## src/rtl/iterative_divider32.sv

```systemverilog
// Multi-cycle radix-2 restoring divider for RV32M DIV/DIVU/REM/REMU with start/done handshake.
// Optional macro DIV_FAST_PATH_EN: short-circuit |a| < |b| in PREP (quotient 0, remainder a).
module iterative_divider32 #(
    parameter int WIDTH = 32
) (
    input  logic             clk,
    input  logic             rst_n,
    input  logic             start,
    input  logic             is_signed,
    input  logic             move_flush,
    input  logic [WIDTH-1:0] a,
    input  logic [WIDTH-1:0] b,
    output logic [WIDTH-1:0] quotient,
    output logic [WIDTH-1:0] remainder,
    output logic             done
);

    localparam int CW = $clog2(WIDTH);

    typedef enum logic [2:0] {IDLE, PREP, DIVIDE, FIXUP, FINISH} state_t;

    state_t           state_q, state_d;
    logic [WIDTH-1:0] a_q, a_d;
    logic [WIDTH-1:0] b_q, b_d;
    logic [WIDTH-1:0] dvd_q, dvd_d;
    logic [WIDTH-1:0] divisor_q, divisor_d;
    logic [WIDTH-1:0] rem_q, rem_d;
    logic [CW-1:0]    count_q, count_d;
    logic             signed_q, signed_d;
    logic             neg_q_q, neg_q_d;
    logic             neg_r_q, neg_r_d;
    logic [WIDTH-1:0] quotient_q, quotient_d;
    logic [WIDTH-1:0] remainder_q, remainder_d;

    logic [WIDTH:0]   shifted;
    logic [WIDTH:0]   diff;
    logic             overflow_case;

    assign shifted       = {rem_q, dvd_q[WIDTH-1]};
    assign diff          = shifted - {1'b0, divisor_q};
    assign overflow_case = signed_q && (a_q == {1'b1, {(WIDTH-1){1'b0}}}) && (b_q == {WIDTH{1'b1}});

    always_ff @(posedge clk or negedge rst_n) begin
        if (!rst_n) begin
            state_q     <= IDLE;
            a_q         <= '0;
            b_q         <= '0;
            dvd_q       <= '0;
            divisor_q   <= '0;
            rem_q       <= '0;
            count_q     <= '0;
            signed_q    <= 1'b0;
            neg_q_q     <= 1'b0;
            neg_r_q     <= 1'b0;
            quotient_q  <= '0;
            remainder_q <= '0;
        end else begin
            state_q     <= state_d;
            a_q         <= a_d;
            b_q         <= b_d;
            dvd_q       <= dvd_d;
            divisor_q   <= divisor_d;
            rem_q       <= rem_d;
            count_q     <= count_d;
            signed_q    <= signed_d;
            neg_q_q     <= neg_q_d;
            neg_r_q     <= neg_r_d;
            quotient_q  <= quotient_d;
            remainder_q <= remainder_d;
        end
    end

    always_comb begin
        state_d     = state_q;
        a_d         = a_q;
        b_d         = b_q;
        dvd_d       = dvd_q;
        divisor_d   = divisor_q;
        rem_d       = rem_q;
        count_d     = count_q;
        signed_d    = signed_q;
        neg_q_d     = neg_q_q;
        neg_r_d     = neg_r_q;
        quotient_d  = quotient_q;
        remainder_d = remainder_q;

        case (state_q)
            IDLE: begin
                if (start) begin
                    a_d       = a;
                    b_d       = b;
                    signed_d  = is_signed;
                    dvd_d     = (is_signed && a[WIDTH-1]) ? (~a + 1'b1) : a;
                    divisor_d = (is_signed && b[WIDTH-1]) ? (~b + 1'b1) : b;
                    neg_q_d   = is_signed && (a[WIDTH-1] ^ b[WIDTH-1]);
                    neg_r_d   = is_signed && a[WIDTH-1];
                    state_d   = PREP;
                end
            end
            // Special results are loaded unsigned with the sign flags cleared and
            // routed through FIXUP, so every result reaches the outputs the same way.
            PREP: begin
                if (divisor_q == '0) begin
                    dvd_d   = '1;
                    rem_d   = a_q;
                    neg_q_d = 1'b0;
                    neg_r_d = 1'b0;
                    state_d = FIXUP;
                end else if (overflow_case) begin
                    dvd_d   = {1'b1, {(WIDTH-1){1'b0}}};
                    rem_d   = '0;
                    neg_q_d = 1'b0;
                    neg_r_d = 1'b0;
                    state_d = FIXUP;
`ifdef DIV_FAST_PATH_EN
                end else if (dvd_q < divisor_q) begin
                    dvd_d   = '0;
                    rem_d   = a_q;
                    neg_q_d = 1'b0;
                    neg_r_d = 1'b0;
                    state_d = FIXUP;
`endif
                end else begin
                    rem_d   = '0;
                    count_d = '0;
                    state_d = DIVIDE;
                end
            end
            // Quotient bits shift into the dividend register as its bits shift out.
            DIVIDE: begin
                rem_d   = diff[WIDTH] ? shifted[WIDTH-1:0] : diff[WIDTH-1:0];
                dvd_d   = {dvd_q[WIDTH-2:0], ~diff[WIDTH]};
                count_d = count_q + 1'b1;
                if (count_q == CW'(WIDTH - 1)) begin
                    state_d = FIXUP;
                end
            end
            FIXUP: begin
                quotient_d  = neg_q_q ? (~dvd_q + 1'b1) : dvd_q;
                remainder_d = neg_r_q ? (~rem_q + 1'b1) : rem_q;
                state_d     = FINISH;
            end
            FINISH: begin
                if (!start) begin
                    state_d = IDLE;
                end
            end
            default: state_d = IDLE;
        endcase

        if (move_flush) begin
            state_d     = IDLE;
            a_d         = '0;
            b_d         = '0;
            dvd_d       = '0;
            divisor_d   = '0;
            rem_d       = '0;
            count_d     = '0;
            signed_d    = 1'b0;
            neg_q_d     = 1'b0;
            neg_r_d     = 1'b0;
            quotient_d  = '0;
            remainder_d = '0;
        end
    end

    assign quotient  = quotient_q;
    assign remainder = remainder_q;
    assign done      = (state_q == FINISH);

endmodule

```

## config.mk

```make
export PLATFORM = asap7
export DESIGN_NAME = iterative_divider32
export DESIGN_NICKNAME = d
export VERILOG_FILES = /design/src/rtl/iterative_divider32.sv
export SDC_FILE = /design/constraint.sdc
export NUM_CORES = 1
export LEC_CHECK = 0
export BUFFER_PORTS_ARGS = -buffer_cell BUFx2_ASAP7_75t_R
export CORE_MARGIN = 1.2
export CORE_UTILIZATION = 49
export CORNER = TC
export DETAILED_ROUTE_END_ITERATION = 7
export GPL_ROUTABILITY_DRIVEN = 1
export PLACE_DENSITY = 0.79
export SLEW_MARGIN = 25
export SYNTH_ARGS = -nofsm -noshare
export SYNTH_HDL_FRONTEND = slang
export SYNTH_SLANG_ARGS = --single-unit
export TNS_END_PERCENT = 50
```

## constraint.sdc

```tcl
# times in ps, capacitances in fF
create_clock -name clk -period 800 [get_ports clk]
set_input_delay 160 -clock clk [delete_from_list [all_inputs] [get_ports clk]]
set_output_delay 160 -clock clk [all_outputs]
set_load 10 [all_outputs]
```

### Word-level counts from Yosys, hierarchy flattened

Index checks and enable logic that the tools add are counted.

| storage, ports and cells | value |
|---|---|
| word-level logic and storage cells | 103 |
| output and inout port bits | 65 |
| bits in registers | 235 |

| cells by class | value |
|---|---|
| equality and inequality tests | 13 |
| $add $sub $neg | 6 |
| bitwise logic cells | 6 |
| reductions and logical operators | 18 |
| muxes and demuxes | 48 |

Operators with widths:

| kind | number |
|---|---|
| $mux W32 | 24 |
| $add A32 B1 Y32 const B | 4 |
| $not A32 Y32 | 4 |
| $pmux W32 S3 | 1 |
| $eq A32 B32 Y1 const B | 2 |
| $pmux W32 S2 | 1 |
| $sub A33 B32 Y33 | 1 |
| $logic_not A32 Y1 | 1 |
| $mux W5 | 3 |
| $ne A3 B3 Y1 const B | 5 |
| $pmux W3 S5 | 1 |
| $mux W3 | 4 |
| $reduce_and A3 Y1 | 4 |
| $mux W1 | 11 |
| $pmux W5 S2 | 1 |
| $eq A3 B2 Y1 const B | 2 |
| $reduce_bool A2 Y1 | 3 |
| $reduce_bool A3 Y1 | 2 |
| $add A5 B1 Y5 const B | 1 |
| $eq A5 B5 Y1 const B | 1 |
| $logic_and A1 B1 Y1 | 5 |
| $ne A4 B4 Y1 const B | 1 |
| $pmux W1 S2 | 2 |
| $reduce_bool A4 Y1 | 1 |
| other kinds (6) | 6 |

### Longest topological paths before layout

Gate-level depths: netlist of run 1.

| logic depth | value |
|---|---|
| word-level depth | 7 |
| depth in mapped cells | 14 |
| depth with buffers taken out | 13 |

### Least setup slack after synthesis of run 1

Ideal clock, no wire load.

| path | value |
|---|---|
| path kind | in2reg |
| start | input port b[0] |
| end | register divisor_q[30] |
| data required time | 772.9 ps |
| arrival time | 582.4 ps |
| path slack | 190.4 ps |
| stages on the path | 10 |
| setup time | 27.1 ps |
| cell sequence | OR5x1 > OR4x1 > OR4x1 > OR4x1 > OR4x1 > OR4x1 > OR4x1 > OA21x2 > XNOR2x1 > OAI22x1 |

| between the ends | value |
|---|---|
| longest elaborated chain between the ends | 6 |

Ends and longest elaborated chain:

| what | line | text |
|---|---|---|
| start, declared | 12 | `input logic [WIDTH-1:0] b,` |
| $not A32 Y32 | 94 | `divisor_d = (is_signed && b[WIDTH-1]) ? (~b + 1'b1) : b;` |
| $add A32 B1 Y32 | 94 |  |
| $mux W32 | 94 |  |
| $mux W32 | 89 | `if (start) begin` |
| $mux W32 | 87 | `case (state_q)` |
| $mux W32 | 151 | `if (move_flush) begin` |
| end signal, assigned | 62 | `divisor_q <= divisor_d;` |
| end, declared | 26 | `logic [WIDTH-1:0] divisor_q, divisor_d;` |

No other way between the ends. The select of a mux whose other input is x is not followed.
A chain may end at the register's enable or synchronous reset.

### Worst setup path after layout of run 1

| path | value |
|---|---|
| start | input port b[1] |
| end | register divisor_q[28] |

The elaborated chain is that of the path after synthesis.

==> metrics.md, run 1 <==
| Metric | Value |
|---|---|
| Status | `complete, no violations` |
| Ys Warns | `1` |
| M3 usage | `22.7%` |
| FP Rows | `81` |
| Avg Inst Size Synth | `0.141 um2` |
| Nets | `2,039` |
| Worst Setup SP | `b[1]` |
| Share of the yosys chip area belonging to registers | `37.1%` |
| First-pass GRT wire length | `8.59 mm` |
| Peak supply drop | `0.00230 V` |
| Clock buffer depth | `3` |
| Final Hold Viols | `0` |
| Worst slew pin tran | `239 ps` |
| Mapped Area | `239 um2` |
| Reg2reg start | `rem_q[0]` |
| Clk pin slew, worst setup/hold paths | `15 ps` |
| Reg2Reg Setup Slack | `229 ps` |
| Clock Latency Late Sink | `87 ps` |
| H-Tree Depth | `1` |
| Global route overflow | `0` |
| Total of max-cap violations | `0` |
| Crit end category | `flop` |
| Ports | `134` |
| Area Growth Syn to Fin | `10.0%` |
| Hold bufs inserted after CTS | `0` |
| Reg2Reg Depth | `12` |
| M4 usage | `3.12%` |
| Pin count of the biggest net entering global routing | `102` |
| Remaining DRCs | `0` |
| Hold Startpoint | `quotient[6]` |
| Slew headroom | `25.3%` |
| Synthesis-stage register bit count | `234` |
| CP Class | `primary input to flop` |
| Starting Density | `49.6%` |
| GRT Util Overall | `11.1%` |
| Setup TNS | `0 ps` |
| M2 Wirelength | `1.91 mm` |
| Post-synth ARST share | `100%` |
| Yosys cell types | `44` |
| GR Util M2 | `26.7%` |
| Share of cells above drive strength 1 | `31.8%` |
| Period utilisation layout | `71.5%` |
| Final setup violation count | `0` |
| Dpl hpwl | `4.34 mm` |
| Total wire length | `5.70 mm` |
| Vias/cell | `8.30` |
| Worst Hold Path Cells | `1` |
| Final setup margin | `228 ps` |
| Number of iterations in the first detailed-routing pass | `6` |
| Post-CTS resize count | `0` |
| Die W | `24.5 um` |
| Detailed router's first-iteration violation count | `523` |
| Tmin final | `572 ps` |
| CTS tree | `done` |
| CP Data Arrival Time | `636 ps` |
| Main synth FF type | `DFFASRHQNx1` |
| Number of routed nets with antenna violations | `0` |
| GRT busiest layer | `M2` |
| IO Port Bufs | `133` |
| Vias in the first global route | `15.5k` |
| TritonCTS Buffers | `15` |
| Post-CTS setup buffers | `0` |
| Fin util | `54.6%` |
| M3 wire length | `2.78 mm` |
| WL/cell | `2.67 um` |
| Req. time, crit path | `864 ps` |
| Lkg Pwr | `198 nW` |
| Clock sink count | `234` |
| Power per Cell Area | `3560 nW/um2` |
| M4 routed WL | `847 um` |
| Clk root buf | `BUFx8` |
| Die area | `599 um2` |
| Place WS | `141 ps` |
| Slew Limit Fails | `0` |
| RSZ-0062 raised after global routing | `no` |
| Ant diodes | `0` |
| Skew final | `10.2 ps` |
| Die H | `24.5 um` |
| Max FO, Critical Path | `8` |
| Via Count | `17.8k` |
| Max Fclk | `1.75 GHz` |
| HP Class | `flop to flop` |
| Critical Path Source Type | `primary input` |
| Syn Inst Count | `1,689` |
| GP Congestion | `0.622` |
| CORE AREA | `482 um2` |
==> cells by family (layout without fill, tap and decap cells) <==
kind of cell / count (synthesis) / count (layout) / share of synthesized area (%)
compound gates: 534 / 534 / 26.7
xor+xnor: 198 / 198 / 13.3
fa+ha+maj: 13 / 13 / 0.744
buf+inv: 344 / 399 / 7.87
flops: 234 / 234 / 37.1
other cells: 1 / 234 / 0.0183
simple gates: 365 / 365 / 14.2
==> synthesized netlist by cell type, types with 4 or more instances <==
library cell,instances,area share (%)
OAI21x1,19,0.93
MAJx2,12,0.66
AND4x1,24,1.0
NAND2x1,47,1.7
AND3x1,49,1.8
AO21x1,110,4.0
AO221x1,29,1.8
OR3x1,44,1.6
OAI22x1,105,6.4
AOI22x1,4,0.24
AOI21x1,13,0.63
AND5x1,17,0.83
OR2x2,30,1.1
INVx1,216,4.0
AO22x1,30,1.6
OA211x2,19,0.93
OR5x1,7,0.34
NAND3x1,4,0.27
BUFx2,125,3.8
XOR2x2,28,1.9
AOI211x1,8,0.59
NOR2x1,32,1.2
AO32x1,89,4.3
NOR3x1,4,0.27
OA21x2,92,3.9
DFFASRHQNx1,234,37
XNOR2x2,168,11
OR4x1,24,1.0
AND2x2,83,3.0
==> stage by stage <==
| stage | power [mW] | hold slack [ps] | area (um2) | cells |
|---|---|---|---|---|
| after floorplan | 0.621 | 55.0 | 249 | 1922 |
| after global placement | 0.668 | 56.5 | 256 | 2106 |
| after detailed placement | 0.673 | 56.8 | 257 | 2111 |
| after CTS | 0.930 | 56.2 | 262 | 2136 |
| after global routing | 0.961 | 57.8 | 263 | 2139 |
| final | 0.935 | 56.3 | 263 | 2139 |
==> state kept, by name, indices dropped and copies added, names as in the netlist, 3 cells and up <==
signal and count:
a_q 32, b_q 32, dvd_q 32, quotient 32, rem_q 32, remainder 32, divisor_q 31, count_q 5
state_q 3
==> power breakdown <==
group / switching (mW) / internal (mW) / leakage [nW] / total, mW
sequential: 0.0374 / 0.249 / 34.5 / 0.286
clock: 0.127 / 0.133 / 8.30 / 0.260
combinational: 0.194 / 0.194 / 155 / 0.389
total: 0.359 / 0.576 / 198 / 0.935
==> worst max-delay path: stages <==
cell	delay (ps)
BUFx2	21
OR5x1	59
OR4x1	50
OR4x1	49
OR4x1	59
OR4x1	52
OR4x1	60
OR4x1	50
NAND2x1	18
XNOR2x1	25
AO32x2	28
==> worst paths after layout <==
kind	to
max	divisor_q[28]
min	quotient[6]
max reg2reg	dvd_q[0]
min reg2reg	quotient[6]
max in group asynchronous	b_q[2]
min in group asynchronous	quotient[30]
==> layer usage <==
metal  part of all wire, %  vias up
M1                       -     6295
M2                      34     9752
M3                      49     1558
M4                      15      149
M5                     2.8        2
M6                       0        0
M7                       0        -
==> final cells by class <==
cell class | instances | area (um2)
clock buffer | 19 | 4.93
clock inverter | 6 | 0.569
fill | 2422 | 219
inverter | 217 | 9.51
multi-input combinational | 1110 | 131
sequential | 234 | 88.7
tap | 162 | 4.72
tie | 234 | 10.2
timing repair buffer | 157 | 12.8
==> cell usage in the layout (no fill, tap or decap), types with 4 or more instances in the layout <==
cell type	count
MAJx2	12
DFFASRHQNx1	234
OR3x1	44
AOI21x1	13
AO21x1	109
BUFx6f	11
AND4x1	24
NAND2x1	47
OAI21x1	19
OR4x1	24
NOR2x1	32
NOR3x1	4
BUFx3	13
AOI22x1	4
BUFx2	134
OR2x2	30
AND3x1	49
OR5x1	7
INVx1	216
TIEHIx1	234
AOI211x1	8
XNOR2x2	168
OAI22x1	105
OA21x2	92
AO22x1	30
AO221x1	29
OA211x2	19
AND5x1	17
XOR2x2	28
AND2x2	83
NAND3x1	4
BUFx16f	12
AO32x1	89
Note: power is estimated with default switching activity, not from simulation.
==> run 2, diff against run 1 <==
clock period = 543 ps   (was 800 ps; I/O delays follow)
==> run 2 against run 1 <==
Net effect: final cell count up 1.8%; flip-flop and latch count unchanged; clock-buffer cell count up 4; setup slack worse by 210 ps; sequential power up 46%; sequential share of layout area down 0.40 points; register-to-register slack worse by 210 ps; die area unchanged; worst hold slack worse by 39 ps; largest cell class unchanged; combinational power up 51%; cell area up 1.2%.
==> metrics.md, run 2 (same netlist as run 1, synthesis figures left out) <==
| Metric | Value |
|---|---|
| Share of cells above drive strength 1 | `33.1% (was 31.8%)` |
| First-pass GRT wire length | `8.76 mm (was 8.59 mm)` |
| GP Congestion | `0.628 (was 0.622)` |
| Remaining DRCs | `0 (unchanged)` |
| Critical Path Slowest Stage Cell | `DFFASRHQNx1 (was OR4x1)` |
| Most frequent cells in the layout | `DFFASRHQNx1, TIEHIx1, INVx1 (unchanged)` |
| Clk root buf | `BUFx8 (unchanged)` |
| Post-CTS resize count | `0 (unchanged)` |
| Largest delay contributor family on the critical path | `compound AO/OA/AOI/OAI gates (was simple AND/OR/NAND/NOR gates)` |
| CTS tree | `done (unchanged)` |
| Dpl hpwl | `4.51 mm (was 4.34 mm)` |
| CORE AREA | `482 um2 (unchanged)` |
| Via Count | `17.9k (was 17.8k)` |
| Status | `complete, no violations (unchanged)` |
| Crit-path cells | `INVx1, NAND2x1, FAx1, INVx1, MAJx2, AO211x2, AND3x1, OR3x1, AND3x1, OA21x2, BUFx6f, OA21x2, XNOR2x2, AO21x1 (was BUFx2, OR5x1, OR4x1, OR4x1, OR4x1, OR4x1, OR4x1, OR4x1, NAND2x1, XNOR2x1, AO32x2)` |
| Skew final | `9.65 ps (was 10.2 ps)` |
| TritonCTS Buffers | `15 (unchanged)` |
| Peak supply drop | `0.00356 V (was 0.00230 V)` |
| Final setup violation count | `0 (unchanged)` |
| Area Growth Syn to Fin | `11.3% (was 10.0%)` |
| Detailed router's first-iteration violation count | `645 (was 523)` |
| Clock buffer depth | `3 (unchanged)` |
| Setup TNS | `0 ps (unchanged)` |
| Lkg Pwr | `203 nW (was 198 nW)` |
| Global route overflow | `0 (unchanged)` |
| Flop pwr share | `29.6% (was 30.6%)` |
| Slew headroom | `34.1% (was 25.3%)` |
| Nets | `2,077 (was 2,039)` |
| Hold bufs inserted after CTS | `0 (unchanged)` |
| Pin count of the biggest net entering global routing | `77 (was 102)` |
| M2 Wirelength | `1.94 mm (was 1.91 mm)` |
| Die H | `24.5 um (unchanged)` |
| Ports | `134 (unchanged)` |
| Clock sink count | `234 (unchanged)` |
| Switching power of the nets | `530 uW (was 359 uW)` |
| Vias in the first global route | `15.7k (was 15.5k)` |
| Clk pin slew, worst setup/hold paths | `18 ps (was 15 ps)` |
| Vias/cell | `8.21 (was 8.30)` |
| Total of max-cap violations | `0 (unchanged)` |
| Buffers plus inverters on the worst setup path | `3 (was 1)` |
| WL/cell | `2.65 um (was 2.67 um)` |
| Starting Density | `49.6% (unchanged)` |
| Post-route cell area | `266 um2 (was 263 um2)` |
| Net Sw Frac | `37.7% (was 38.4%)` |
| Max Fclk | `1.90 GHz` |
| Req. time, crit path | `619 ps (was 864 ps)` |
| FP Rows | `81 (unchanged)` |
| Max FO, Critical Path | `19 (was 8)` |
| Combinational power share | `41.7% (was 41.6%)` |
| Post-CTS setup buffers | `0 (unchanged)` |
| Crit end category | `flop (unchanged)` |
| CP Data Arrival Time | `602 ps (was 636 ps)` |
| Placement Cell Area | `260 um2 (was 257 um2)` |
| M4 routed WL | `890 um (was 847 um)` |
| Total wire length | `5.78 mm (was 5.70 mm)` |
| Crit path largest cell delay | `65 ps (was 60 ps)` |
| Clk pwr share | `28.7% (was 27.8%)` |
| IO Port Bufs | `133 (unchanged)` |
| Ant diodes | `0 (unchanged)` |
| Critical Path Source Type | `flop (was primary input)` |
| M3 wire length | `2.81 mm (was 2.78 mm)` |
| Clock Latency Late Sink | `88 ps (was 87 ps)` |
| Die W | `24.5 um (unchanged)` |
| Worst slew pin tran | `211 ps (was 239 ps)` |
| GRT Util Overall | `11.4% (was 11.1%)` |
| Period utilisation layout | `96.9%` |
| RSZ-0062 raised after global routing | `no (unchanged)` |
| HP Class | `primary input to asynchronous set/reset pin (was flop to flop)` |
| H-Tree Depth | `1 (unchanged)` |
| Number of routed nets with antenna violations | `0 (unchanged)` |
| Die area | `599 um2 (unchanged)` |
| Power per Cell Area | `5290 nW/um2 (was 3560 nW/um2)` |
| Final Hold Viols | `0 (unchanged)` |
| Internal power | `877 uW (was 576 uW)` |
| Slew Limit Fails | `0 (unchanged)` |
| Number of iterations in the first detailed-routing pass | `6 (unchanged)` |
| CP Class | `flop to flop (was primary input to flop)` |
| Tmin final | `526 ps` |
run 2: cell count changes in the layout (fill, tap and decap cells not counted), sizes merged:
cell	change
BUF	+42
INV	-3
run 2: stage by stage:
| stage | std cells | util, % | power [mW] | setup slack [ps] | hold slack [ps] |
|---|---|---|---|---|---|
| 3_5_place_dp | 2152 | 54.0 | 1.00 | -9.89 | 56.5 |
| 3_3_place_gp | 2152 | 54.0 | 0.995 | -7.64 | 56.6 |
| 2_1_floorplan | 1922 | - | 0.915 | 1.12 | 55.0 |
| 5_1_grt | 2178 | 55.2 | 1.45 | 4.25 | 15.1 |
| 4_1_cts | 2178 | 55.2 | 1.40 | 29.5 | 30.5 |
| 6_report | 2178 | 55.2 | 1.41 | 16.9 | 17.3 |
run 2: path summary, 6_finish.rpt:
| kind | start | endpoint | slack [ps] | cells after the start |
|---|---|---|---|---|
| max in group asynchronous | rst_n | dvd_q[11] | 361 | 2 |
| setup / recovery | b_q[0] | rem_q[11] | 17 | 14 |
| hold reg to reg | quotient[11] | quotient[11] | 56 | 1 |
| hold / removal | rst_n | quotient[25] | 17 | 1 |
| min in group clk | b[4] | b_q[4] | 45 | 2 |
| setup reg to reg | b_q[0] | rem_q[11] | 17 | 14 |
run 2: worst reg2reg max path, stage delays in order, from the launching register on:
cell and delay (ps):
DFFASRHQNx1 65, INVx1 24, NAND2x1 21, FAx1 28
INVx1 18, MAJx2 29, AO211x2 33, AND3x1 39
OR3x1 33, AND3x1 36, OA21x2 56, BUFx6f 41
OA21x2 36, XNOR2x2 35, AO21x1 21
run 2: area by class of cell:
type                            instances  area (um2)
Timing Repair Buffer                  195        15.5
Tie cell                              234        10.2
Clock inverter                          3       0.292
Sequential cell                       234        88.7
Multi-Input combinational cell       1110         131
Clock buffer                           23        5.66
Inverter                              217        9.51
Fill cell                            2396         216
Tap cell                              162        4.72
run 2: power groups by stage:
| stage | Sequential [mW] | Combinational, mW | Clock [mW] |
|---|---|---|---|
| global placement | 0.423 | 0.573 | 0 |
| detailed placement | 0.424 | 0.578 | 0 |
| global route | 0.419 | 0.607 | 0.421 |
| CTS | 0.416 | 0.580 | 0.405 |
| finish | 0.417 | 0.587 | 0.404 |
| floorplan | 0.406 | 0.509 | 0 |
run 2: routing by layer:
metal / up-vias / global-route usage, %
M2: 9759 / 27.0
M1: 6372 / -
M3: 1593 / 23.4
M5: 2 / 1.64
M4: 148 / 3.72
M6: 2 / 0
M7: - / 0
